## src/rtl/start_stop_cond.sv

```systemverilog
// -----------------------------------------------------------------------------
// start_stop_cond
//   Input conditioner for a start/stop-controlled counter stage. Each raw push
//   button is synchronised (2 flops) and debounced by a small FSM. A clean
//   press event becomes a single-cycle start or stop pulse, with stop taking
//   priority when both arrive together. A run flag tracks the pulses.
//
//   Build option:
//     START_TOGGLE_EN  - start_btn acts as a run/stop toggle; stop_btn unchanged.
//
//   Parameters:
//     DB_CYCLES  stable synchronised samples needed to accept a change (>=1)
//     DB_W       debounce counter width, 2**DB_W > DB_CYCLES-1
//
//   Ports:
//     clk        clock, rising edge
//     rst_n      asynchronous active-low reset
//     start_btn  raw asynchronous start button (active high)
//     stop_btn   raw asynchronous stop button (active high)
//     start      one-cycle start pulse (registered)
//     stop       one-cycle stop pulse (registered)
//     running    run flag (registered)
// -----------------------------------------------------------------------------
module start_stop_cond #(
    parameter int unsigned DB_CYCLES = 4,
    parameter int unsigned DB_W      = 3
) (
    input  logic clk,
    input  logic rst_n,
    input  logic start_btn,
    input  logic stop_btn,
    output logic start,
    output logic stop,
    output logic running
);

    localparam int unsigned NB = 2;  // index 0 = start button, 1 = stop button
    localparam logic [DB_W-1:0] CNT_LAST = DB_W'(DB_CYCLES - 1);

    typedef enum logic [1:0] {
        IDLE     = 2'd0,
        PRESS_DB = 2'd1,
        PRESSED  = 2'd2,
        REL_DB   = 2'd3
    } db_state_e;

    logic [NB-1:0]   btn_raw;
    logic [NB-1:0]   meta_q;
    logic [NB-1:0]   sync_q;
    db_state_e       state_q [NB];
    db_state_e       state_d [NB];
    logic [DB_W-1:0] cnt_q   [NB];
    logic [DB_W-1:0] cnt_d   [NB];
    logic [NB-1:0]   evt_c;

    logic start_evt_c;
    logic stop_evt_c;
    logic start_q, start_d;
    logic stop_q,  stop_d;
    logic running_q, running_d;

    assign btn_raw = {stop_btn, start_btn};

    // Debounce FSM next state; evt_c marks the transition into PRESSED so the
    // registered pulse appears in the same cycle the FSM first sits in PRESSED.
    always_comb begin : db_fsm_next
        for (int i = 0; i < NB; i++) begin
            state_d[i] = state_q[i];
            cnt_d[i]   = cnt_q[i];
            evt_c[i]   = 1'b0;
            case (state_q[i])
                IDLE: begin
                    if (sync_q[i]) begin
                        state_d[i] = PRESS_DB;
                        cnt_d[i]   = '0;
                    end
                end
                PRESS_DB: begin
                    if (!sync_q[i]) begin
                        state_d[i] = IDLE;
                    end else if (cnt_q[i] == CNT_LAST) begin
                        state_d[i] = PRESSED;
                        evt_c[i]   = 1'b1;
                    end else begin
                        cnt_d[i] = cnt_q[i] + DB_W'(1);
                    end
                end
                PRESSED: begin
                    if (!sync_q[i]) begin
                        state_d[i] = REL_DB;
                        cnt_d[i]   = '0;
                    end
                end
                REL_DB: begin
                    if (sync_q[i]) begin
                        state_d[i] = PRESSED;
                    end else if (cnt_q[i] == CNT_LAST) begin
                        state_d[i] = IDLE;
                    end else begin
                        cnt_d[i] = cnt_q[i] + DB_W'(1);
                    end
                end
                default: begin
                    state_d[i] = IDLE;
                    cnt_d[i]   = '0;
                end
            endcase
        end
    end

    // Event-to-pulse mapping and run flag; stop always wins a collision.
    always_comb begin : out_map
        start_evt_c = evt_c[0];
        stop_evt_c  = evt_c[1];

        running_d = running_q;
        if (stop_q) begin
            running_d = 1'b0;
        end else if (start_q) begin
            running_d = 1'b1;
        end

`ifdef START_TOGGLE_EN
        // Toggle decision uses the run state as it will be after any pulse
        // already in flight, so a toggle right after a pulse is not misread.
        start_d = start_evt_c & ~stop_evt_c & ~running_d;
        stop_d  = stop_evt_c | (start_evt_c & running_d);
`else
        start_d = start_evt_c & ~stop_evt_c;
        stop_d  = stop_evt_c;
`endif
    end

    // All state registers.
    always_ff @(posedge clk or negedge rst_n) begin : regs
        if (!rst_n) begin
            meta_q    <= '0;
            sync_q    <= '0;
            for (int i = 0; i < NB; i++) begin
                state_q[i] <= IDLE;
                cnt_q[i]   <= '0;
            end
            start_q   <= 1'b0;
            stop_q    <= 1'b0;
            running_q <= 1'b0;
        end else begin
            meta_q    <= btn_raw;
            sync_q    <= meta_q;
            for (int i = 0; i < NB; i++) begin
                state_q[i] <= state_d[i];
                cnt_q[i]   <= cnt_d[i];
            end
            start_q   <= start_d;
            stop_q    <= stop_d;
            running_q <= running_d;
        end
    end

    assign start   = start_q;
    assign stop    = stop_q;
    assign running = running_q;

endmodule

```

## config.mk

```make
export PLATFORM = ihp-sg13g2
export DESIGN_NAME = start_stop_cond
export DESIGN_NICKNAME = d
export VERILOG_FILES = /design/src/rtl/start_stop_cond.sv
export SDC_FILE = /design/constraint.sdc
export NUM_CORES = 1
export LEC_CHECK = 0
export ABC_AREA = 1
export CAP_MARGIN = 15
export CORE_AREA = 20 20 83 86
export DETAILED_ROUTE_END_ITERATION = 10
export DIE_AREA = 0 0 103 106
export DONT_BUFFER_PORTS = 1
export PLACE_DENSITY = 0.58
export SLEW_MARGIN = 20
export SYNTH_ARGS = -nofsm -noshare
export SYNTH_HDL_FRONTEND = slang
export SYNTH_SLANG_ARGS = --single-unit
```

## constraint.sdc

```tcl
create_clock -name clk -period 1.75 [get_ports clk]
set_clock_uncertainty 0.2 [all_clocks]
set_input_delay 0.35 -clock clk [delete_from_list [all_inputs] [get_ports clk]]
set_output_delay 0.35 -clock clk [all_outputs]
set_load 0.01 [all_outputs]
```

==> results.tsv, run 1 <==
stage	metric	value	unit
timing	drv_fanout	0	
timing	rsz0062_at_grt	false	
clock_network	clock_path_buffers	2	
global_route	grtUsagemetal4	0	%
pwr	p_switching	0.230	mW
die	nWellTaps	0	
route	wl_metal2	707	um
layout	design_area	0.00141	mm2
clock_network	cts_root_buffer	buf_2	
die	core_area	0.00377	mm2
global_route	use_metal3	4.34	%
clock_network	clkLatencyLatePin	0.18	ns
die	chipWidth	103	um
setup_path	reg2reg_depth	4	
route	dr.pass1.iters	4	
logic_synthesis	ys_ff_latch	17	
layout	postLayoutCoreUtil	37.5	%
logic_synthesis	yosys_warnings	1	
logic_synthesis	syn_area_per_cell	17.6	um2
setup_path	r2r_setup_slack	0.86	ns
layout	fill_cells	246	
route	drc_errors	0	
pwr	comb_power_share	16.3	%
setup_path	critPathKind	reg2out	
clock_network	cts_tree	done	
layout	seq_area	833	um2
pwr	p_leak	152	nW
global_route	grt.metal2_usage	5.15	%
layout	multi_input_area	419	um2
route	drt_iter0_drc	15	
run	maxCapViolations	0	
clock_network	cts_made_buffers	5	
route	routed_wl	1540	um
logic_synthesis	yosysSeqAreaShare	63.9	%
timing	finalHoldViolCount	0	
setup_path	critPathLaunchType	flip-flop	
layout	final_nets	88	
logic_synthesis	synth_area_leader_cell	dfrbpq_1	
clock_network	cts_resized	0	
die	start_util	34.5	%
logic_synthesis	yosysTopAreaCellShare	63.9	%
logic_synthesis	synth.distinct_cells	13	
layout	drive_above_1_share	16.5	%
pwr	sw_frac_of_total	22.7	%
worst_hold_path	worstHoldStart	meta_q[1]	
clock_network	cts_setup_buffers	0	
route	wl_metal3	827	um
logic_synthesis	synth_area	0.00130	mm2
die	floorplan.io_pins	7	
setup_path	cp_max_fo	2	
global_route	grt_busiest_layer	Metal2	
die	die_y	106	um
setup_path	r2r_end	cnt_q[0]	
die	die-area	0.0109	mm2
global_route	globalRouteOverflowTotal	0	
timing	finalCritPeriodShare	54.4	%
logic_synthesis	syn_inst	74	
worst_hold_path	hold_class	reg2reg	
timing	max_freq	1050	MHz
global_route	antenna_found_initial	0	
setup_path	cp.arrival	0.40	ns
global_route	grtUsageTotal	2.35	%
timing	tightest_slew	0.100	ns
timing	setup_tns	0	ns
run_status	outcome	finished, final reports clean	
setup_path	cp.required	1.20	ns
pwr	p_int	0.783	mW
pwr	peakVddDrop	2660	uV
placement	place_congestion	0.486	
route	vias	485	
timing	setup_viol	0	
route	dr_wl_metal4	8	um
pwr	clockPowerShare	14.7	%
pwr	powerDensity	717	mW/mm2
route	avgViaCountPerCell	5.71	
timing	slew_viol_final	0	
placement	port_buffers	0	
clock_network	hold_buffers	3	
layout	n_antenna_cell	0	
placement	hpwl	1110	um
global_route	grt_max_degree	18	
clock_network	clk_pin_slew	0.05	ns
global_route	grt_pass1_wl	2640	um
setup_path	critPathCaptureType	primary output	
worst_hold_path	hold_depth	0	
route	route.detailed.wl_per_inst	18.2	um
clock_network	cts_htree_levels	2	
placement	post_dp_cell_area	0.00130	mm2
logic_synthesis	synth_nets	78	
timing	max_slew_margin	96.0	%
setup_path	r2r-start	state_q[1]	
die	rows	16	
global_route	first_global_vias	512	
worst_hold_path	holdPathEnd	sync_q[1]	
route	ant_nets	0	
clock_network	clock-sinks	17	
layout	syn2layout_area_growth	8.50	%
timing	min_period	0.952	ns
pwr	seqPwrFrac	69.0	%
logic_synthesis	synth.area.top_cells	dfrbpq_1 (64%), nand2_1 (12%), nor2_1 (6.7%), nor2_2 (3.3%), inv_1 (2.5%)	
## power groups by stage
stage / Sequential [mW] / Combinational, mW / Clock [mW]
5_1_grt: 0.706 / 0.192 / 0.171
6_report: 0.699 / 0.165 / 0.148
2_1_floorplan: 0.697 / 0.136 / 0
3_5_place_dp: 0.707 / 0.163 / 0
3_3_place_gp: 0.708 / 0.159 / 0
4_1_cts: 0.701 / 0.167 / 0.155
## cells in the final DEF (no fill, tap or decap), types with 2 or more instances in the layout
| cell type | synthesis | layout |
|---|---|---|
| a21oi_1 | 2 | 2 |
| nand2_1 | 21 | 21 |
| o21ai_1 | 2 | 2 |
| nor2_1 | 12 | 12 |
| buf_2 | 0 | 5 |
| dfrbpq_1 | 17 | 17 |
| xor2_1 | 2 | 2 |
| nand2_2 | 3 | 3 |
| nor2_2 | 4 | 4 |
| inv_1 | 6 | 9 |
| dlygate4sd3_1 | 0 | 3 |
| xnor2_1 | 2 | 2 |
## through the flow
step	instances	power (mW)	hold slack (ns)	worst slack, ns
after floorplan	74	0.834	-0.0164	0.944
after global placement	74	0.866	-0.0146	0.876
after detailed placement	74	0.871	-0.0155	0.876
after CTS	85	1.02	0.00538	0.782
after global routing	85	1.07	0.0110	0.751
final	85	1.01	0.00283	0.798
## registers in the layout, indices dropped and copies added, names as in the netlist
| name | count |
|---|---|
| meta_q | 2 |
| stop | 1 |
| running | 1 |
| state_q | 4 |
| cnt_q | 6 |
| sync_q | 2 |
| start | 1 |
## logic make-up (layout without fill, tap and decap cells)
kind of cell / count (synthesis) / after routing / share of synthesized area [%]
and+or+nand+nor: 41 / 41 / 24.9
DFF: 17 / 17 / 63.9
buffers and inverters: 8 / 19 / 3.90
AOI/OAI and AO/OA: 4 / 4 / 2.79
xor gates and xnor gates: 4 / 4 / 4.46
## per-layer routing
layer,up-vias,share of wire (%)
Metal5,-,0
Metal1,258,-
Metal3,2,54
Metal4,0,0.52
Metal2,225,46
## worst max path at each step
stage	from	cells after the start	endpoint
floorplan	cnt_q[3]	4	start
global placement	sync_q[0]	4	cnt_q[3]
detailed placement	state_q[1]	4	cnt_q[0]
CTS	stop	0	stop
global route	stop	0	stop
finish	stop	0	stop
## worst reg2reg max path, delay by kind of cell, from the launching register on
| kind | cells | stage delay, ns |
|---|---|---|
| and+or+nand+nor | 3 | 0.20 |
| xor gates and xnor gates | 1 | 0.15 |
| DFF | 1 | 0.24 |
## layout make-up
cell class                 count  area share, %
sequential                    17           58.9
clock inverter                 3           1.16
inverter                       8           3.59
clock buffer                   5           3.21
timing repair buffer           3           3.47
multi-input combinational     49           29.7
## cells in the mapped netlist
library cell / instances
a21oi_1: 2
dfrbpq_1: 17
inv_1: 6
inv_2: 1
inv_4: 1
nand2_1: 21
nand2_2: 3
nand3_1: 1
nor2_1: 12
nor2_2: 4
o21ai_1: 2
xnor2_1: 2
xor2_1: 2
Note: power is estimated with default switching activity, not from simulation.
==> run 2, diff against run 1 <==
Settings changed: ABC_AREA 1 to 0.
Clock period 1.75 ns to 0.8 ns, I/O delays scaled along.
==> results.tsv, run 2 <==
stage	metric	value	unit	change
clock_network	clock_path_buffers	2		unchanged
timing	setup_viol	11		+11
setup_path	cp_num_buf_inv	0		
setup_path	cp_max_fo	2		unchanged
die	floorplan.io_pins	7		unchanged
layout	n_antenna_cell	0		unchanged
logic_synthesis	syn_area_per_cell	22.5	um2	+28%
clock_network	cts_root_buffer	buf_2		
logic_synthesis	syn_inst	55		-26%
pwr	p_switching	0.610	mW	+170%
route	routed_wl	1800	um	+17%
layout	drive_above_1_share	30.8	%	+14 points
timing	drv_fanout	0		unchanged
pwr	p_total	2.64	mW	+160%
die	nWellTaps	0		unchanged
timing	finalCritPeriodShare	113	%	
route	dr.pass1.iters	4		unchanged
run	maxCapViolations	0		unchanged
layout	top_register	cnt_q		
timing	finalHoldViolCount	17		+17
global_route	antenna_found_initial	0		unchanged
die	rows	16		unchanged
setup_path	r2r_end	cnt_q[3]		
pwr	peakVddDrop	10400	uV	+290%
global_route	grt_pass1_wl	2900	um	+10%
logic_synthesis	synth.area.top_cells	dfrbpq_1 (67%), mux2_1 (5.9%), a21oi_1 (5.1%), nand2b_1 (2.9%), nor2_1 (2.9%)		
logic_synthesis	synth.distinct_cells	17		+4
timing	max_freq	1110	MHz	
timing	min_period	0.904	ns	
clock_network	cts_made_buffers	5		unchanged
timing	rsz0062_at_grt	true		
timing	setup_ws	-0.104	ns	-0.903 ns
clock_network	clock-sinks	17		unchanged
logic_synthesis	yosys_warnings	1		unchanged
logic_synthesis	ys_ff_latch	17		unchanged
clock_network	cts_tree	done		
global_route	grt_max_degree	18		unchanged
pwr	sw_frac_of_total	23.1	%	+0.42 points
setup_path	reg2reg_depth	3		-1
route	ant_nets	0		unchanged
setup_path	cpPeakStageDelay	0.22	ns	
setup_path	slowest_stage	dfrbpq_2		
setup_path	path_delay_family	flip-flops		
route	avgViaCountPerCell	5.30		-7.2%
setup_path	critPathLaunchType	flip-flop		
clock_network	clkLatencyLatePin	0.19	ns	about the same
layout	layout_common_cells	buf_1 (20), buf_2 (9), dfrbpq_1 (9), dfrbpq_2 (8), a21oi_1 (6)		
route	drc_errors	0		unchanged
pwr	clockPowerShare	12.7	%	-2.0 points
route	route.detailed.wl_per_inst	19.8	um	+8.8%
die	chipWidth	103	um	unchanged
layout	largest_register_ffs	6		unchanged
pwr	p_leak	144	nW	-5.7%
global_route	globalRouteOverflowTotal	0		unchanged
logic_synthesis	synth_most_common_cell	dfrbpq_1		
global_route	first_global_vias	515		+0.59%
route	vias	482		-0.62%
timing	slew_viol_final	0		unchanged
layout	fill_cells	236		-4.1%
setup_path	critPathCaptureType	flip-flop		
clock_network	cts_htree_levels	2		unchanged
pwr	comb_power_share	27.1	%	+11 points
logic_synthesis	synth_area_leader_cell	dfrbpq_1		
placement	place_congestion	0.484		-0.31%
pwr	seqPwrFrac	60.2	%	-8.8 points
die	die_y	106	um	unchanged
die	die-area	0.0109	mm2	unchanged
global_route	grt_busiest_layer	Metal2		
logic_synthesis	yosysTopAreaCellShare	67.3	%	+3.4 points
logic_synthesis	yosysSeqAreaShare	67.3	%	+3.4 points
layout	layout.cells.most_common	buf_1		
placement	hpwl	1120	um	+1.1%
global_route	use_metal3	4.64	%	+0.30 points
placement	port_buffers	0		unchanged
clock_network	clk_pin_slew	0.06	ns	about the same
setup_path	r2r_setup_slack	-0.10	ns	-0.96 ns
layout	final_nets	94		+6.8%
logic_synthesis	synth_area	0.00124	mm2	-5.0%
setup_path	cp.arrival	0.78	ns	+0.38 ns
logic_synthesis	synth_nets	59		-24%
route	drt_iter0_drc	29		+14
layout	top_regs	cnt_q (6), state_q (4)		
pwr	powerDensity	1650	mW/mm2	+130%
logic_synthesis	netlist_top_cells_count	dfrbpq_1 (17), a21oi_1 (7), nor2_1 (5)		
timing	max_slew_margin	94.5	%	-1.5 points
logic_synthesis	synthFlopType	dfrbpq_1		
die	start_util	32.8	%	-1.7 points
setup_path	r2r-start	state_q[3]		
timing	tightest_slew	0.138	ns	+0.0377 ns
run_status	outcome	finished with violations		
setup_path	crit_chain	xor2_1 -> o21ai_1 -> mux2_1		
pwr	p_int	2.03	mW	+160%
worst_hold_path	hold_class	in2async		
setup_path	cp.required	0.68	ns	-0.52 ns
global_route	grtUsageTotal	2.70	%	+0.35 points
layout	syn2layout_area_growth	29.3	%	
timing	timing.hold.ws	-0.139	ns	-0.142 ns
clock_network	hold_buffers	2		-1
global_route	grtUsagemetal4	0	%	unchanged
die	core_area	0.00377	mm2	unchanged
setup_path	critPathKind	reg2reg		
run_status	violations	hold timing, setup timing		
global_route	grt.metal2_usage	6.39	%	+1.2 points
==> run 2: cell type report <==
type / count / area (um2) / area share (%)
Timing Repair Buffer: 28 / 261 / 16.3
Inverter: 3 / 18.1 / 1.13
Clock buffer: 5 / 45.4 / 2.83
Clock inverter: 3 / 16.3 / 1.02
Sequential cell: 17 / 847 / 52.9
Multi-Input combinational cell: 35 / 412 / 25.7
==> run 2: cell families (layout without fill, tap and decap cells) <==
kind of cell | Yosys count | in the layout | share of synthesized area, %
buffers and inverters | 3 | 39 | 1.32
AOI/OAI and AO/OA | 8 | 8 | 5.87
DFF | 17 | 17 | 67.3
xor gates and xnor gates | 3 | 3 | 3.52
and+or+nand+nor | 20 | 20 | 16.1
muxes | 4 | 4 | 5.87
==> run 2: power groups by stage <==
stage | clock (mW) | combinational (mW) | sequential, mW
after floorplan | 0 | 0.335 | 1.59
after global placement | 0 | 0.573 | 1.57
after detailed placement | 0 | 0.591 | 1.57
after CTS | 0.351 | 0.671 | 1.58
after global routing | 0.388 | 0.798 | 1.61
final | 0.335 | 0.716 | 1.59
==> run 2: worst max-delay path by stage <==
stage / end / slack, ns / cells after the start / from
floorplan: cnt_q[3] / -0.1 / 3 / cnt_q[5]
global placement: cnt_q[3] / -0.08 / 3 / cnt_q[4]
detailed placement: state_q[3] / -0.12 / 4 / cnt_q[5]
CTS: state_q[1] / -0.11 / 3 / cnt_q[0]
global route: cnt_q[3] / -0.17 / 3 / state_q[3]
finish: cnt_q[3] / -0.10 / 3 / state_q[3]
==> run 2: through the flow <==
stage	cell area [um2]	setup slack (ns)	TNS, ns	util [%]	std cells
floorplan	1240	-0.0982	-0.241	-	55
global placement	1390	-0.0794	-0.531	36.8	75
detailed placement	1390	-0.118	-0.691	36.8	75
CTS	1550	-0.106	-0.851	41.0	88
global route	1600	-0.171	-1.42	42.4	91
finish	1600	-0.104	-0.783	42.4	91
==> run 2: metal layers <==
metal	wire, um	vias to the layer above	share of wire (%)
Metal3	849	10	47
Metal5	0	-	0
Metal4	35	0	1.9
Metal1	-	268	-
Metal2	915	204	51
==> run 2: repair_timing <==
action / in CTS / in global routing
gates resized for setup: 10 / 7
endpoints found under the setup margin: 11 / 15
endpoints found under the hold margin: 19 / 18
pin swaps: 10 / 9
setup buffers: 4 / 5
==> run 3, diff against run 2 <==
Settings changed: SETUP_SLACK_MARGIN set to 0.2.
==> results.tsv, run 3 (synthesis gave the netlist of run 2 again) <==
stage	metric	value	unit	change
timing	slew_viol_final	0		unchanged
layout	top_regs	cnt_q (6), state_q (4)		
timing	max_slew_margin	93.6	%	-0.86 points
setup_path	slowest_stage	dfrbpq_1		
timing	setup_ws	-0.144	ns	-0.0394 ns
die	rows	16		unchanged
route	routed_wl	1750	um	-2.5%
global_route	globalRouteOverflowTotal	0		unchanged
route	vias	492		+2.1%
global_route	grtUsageTotal	2.54	%	-0.15 points
die	die_y	106	um	unchanged
route	wl_metal2	887	um	-3.1%
clock_network	cts_htree_levels	2		unchanged
clock_network	cts_tree	done		
route	ant_nets	0		unchanged
layout	largest_register_ffs	6		unchanged
layout	drive_above_1_share	43.5	%	+13 points
layout	fill_cells	216		-8.5%
layout	layout.cells.most_common	buf_1		
setup_path	crit_chain	nand2b_2 -> buf_1 -> buf_2 -> nor2_2 -> mux2_1		
setup_path	critPathCaptureType	flip-flop		
die	die-area	0.0109	mm2	unchanged
timing	finalHoldViolCount	20		+3
pwr	powerDensity	1690	mW/mm2	+2.2%
timing	rsz0062_at_grt	true		
layout	syn2layout_area_growth	31.7	%	
layout	top_register	cnt_q		
placement	port_buffers	0		unchanged
die	chipWidth	103	um	unchanged
setup_path	cp.arrival	0.81	ns	+0.03 ns
timing	min_period	0.944	ns	+0.0394 ns
setup_path	critPathLaunchType	flip-flop		
die	nWellTaps	0		unchanged
timing	timing.hold.ws	-0.197	ns	-0.0580 ns
run_status	outcome	finished with violations		
layout	final_nets	95		+1.1%
placement	hpwl	1130	um	+1.1%
route	dr.pass1.iters	4		unchanged
global_route	grt_max_degree	18		unchanged
timing	finalCritPeriodShare	118	%	+4.9 points
clock_network	clkLatencyLatePin	0.18	ns	about the same
setup_path	cpPeakStageDelay	0.18	ns	-0.04 ns
route	route.detailed.wl_per_inst	19.1	um	-3.6%
timing	setup_viol	12		+1
worst_hold_path	hold_class	in2reg		
die	core_area	0.00377	mm2	unchanged
placement	place_congestion	0.486		+0.35%
placement	placed_cells	77		+2.7%
clock_network	cts_made_buffers	5		unchanged
route	avgViaCountPerCell	5.35		+0.97%
pwr	p_leak	146	nW	+1.5%
timing	tightest_slew	0.159	ns	+0.0216 ns
pwr	peakVddDrop	13600	uV	+31%
layout	n_antenna_cell	0		unchanged
run	maxCapViolations	0		unchanged
clock_network	clk_pin_slew	0.06	ns	about the same
route	drt_iter0_drc	20		-31%
layout	layout_common_cells	buf_1 (19), buf_2 (13), dfrbpq_2 (10), dfrbpq_1 (7)		
setup_path	critPathKind	reg2reg		
run_status	violations	hold timing, setup timing		
clock_network	clock_path_buffers	2		unchanged
setup_path	cp_max_fo	2		unchanged
clock_network	cts_root_buffer	buf_2		
route	wl_metal3	824	um	-2.9%
route	dr_wl_metal4	43	um	+23%
die	floorplan.io_pins	7		unchanged
timing	drv_fanout	0		unchanged
route	drc_errors	0		unchanged
global_route	first_global_vias	501		-2.7%
setup_path	cp.required	0.67	ns	about the same
timing	max_freq	1060	MHz	-4.2%
placement	dpl_worst_slack	-0.105	ns	+0.0127 ns
global_route	grt_pass1_wl	2840	um	-2.2%
clock_network	clock-sinks	17		unchanged
layout	layout.cells.non_filler	92		+1.1%
die	start_util	32.8	%	unchanged
global_route	antenna_found_initial	0		unchanged
## run 3: changes by cell type in the layout (fill, tap and decap cells not counted), moves of 2 or more
cell           previous run  this run
a21oi_1                   6         2
a21oi_2                   1         5
buf_2                     9        13
dfrbpq_1                  9         7
dfrbpq_2                  8        10
dlygate4sd3_1             2         0
nor2_1                    4         2
nor2_2                    1         3
## run 3: per-stage QoR
| stage | utilization, % | TNS (ns) | power, mW | instance area [um2] |
|---|---|---|---|---|
| 2_1_floorplan | - | -0.215 | 1.95 | 1250 |
| 3_3_place_gp | 37.5 | -0.498 | 2.18 | 1410 |
| 3_5_place_dp | 37.5 | -0.650 | 2.20 | 1410 |
| 4_1_cts | 42.0 | -0.864 | 2.68 | 1590 |
| 5_1_grt | 43.2 | -1.63 | 2.89 | 1630 |
| 6_report | 43.2 | -1.10 | 2.75 | 1630 |
## run 3: area by class of cell
class	count	area [um2]	share of cell area [%]
clock buffer	5	45.4	2.78
timing repair buffer	29	258	15.8
sequential	17	851	52.2
clock inverter	3	16.3	1.00
multi-input combinational	35	441	27.1
inverter	3	18.1	1.11
## run 3: metal layers
| layer | part of all wire, % | GRT usage, % |
|---|---|---|
| Metal5 | 0 | 0 |
| Metal3 | 47 | 4.44 |
| Metal2 | 51 | 5.93 |
| Metal4 | 2.5 | 0 |
## run 3: final timing paths
kind                            startpoint         end  slack [ns]  cells after the start
worst max-delay path              cnt_q[5]  state_q[3]       -0.14                      5
min in group asynchronous            rst_n  state_q[0]       -0.13                      0
worst min register to register   meta_q[1]   sync_q[1]           0                      0
max in group asynchronous            rst_n   sync_q[0]        0.50                      0
worst min-delay path             start_btn   meta_q[0]       -0.20                      0
worst max register to register    cnt_q[5]  state_q[3]       -0.14                      5
## run 3: power breakdown
| group | total, mW | internal [mW] | switching [mW] |
|---|---|---|---|
| Clock | 0.329 | 0.136 | 0.194 |
| Sequential | 1.59 | 1.49 | 0.0945 |
| Combinational | 0.832 | 0.467 | 0.365 |
## run 3: timing repair
item / 4_1_cts / 5_1_grt
setup buffers: 5 / 2
gates resized for setup: 17 / 7
endpoints found under the hold margin: 20 / 19
cloned: 0 / 0
pin swaps: 8 / 6
endpoints found under the setup margin: 16 / 16
## run 3: worst max-delay path: cells and delay by family (launching register included)
| kind | cells | cell delay, ns |
|---|---|---|
| AND/OR/NAND/NOR | 2 | 0.16 |
| multiplexers | 1 | 0.15 |
| buffers and inverters | 2 | 0.14 |
| flip-flops | 1 | 0.18 |
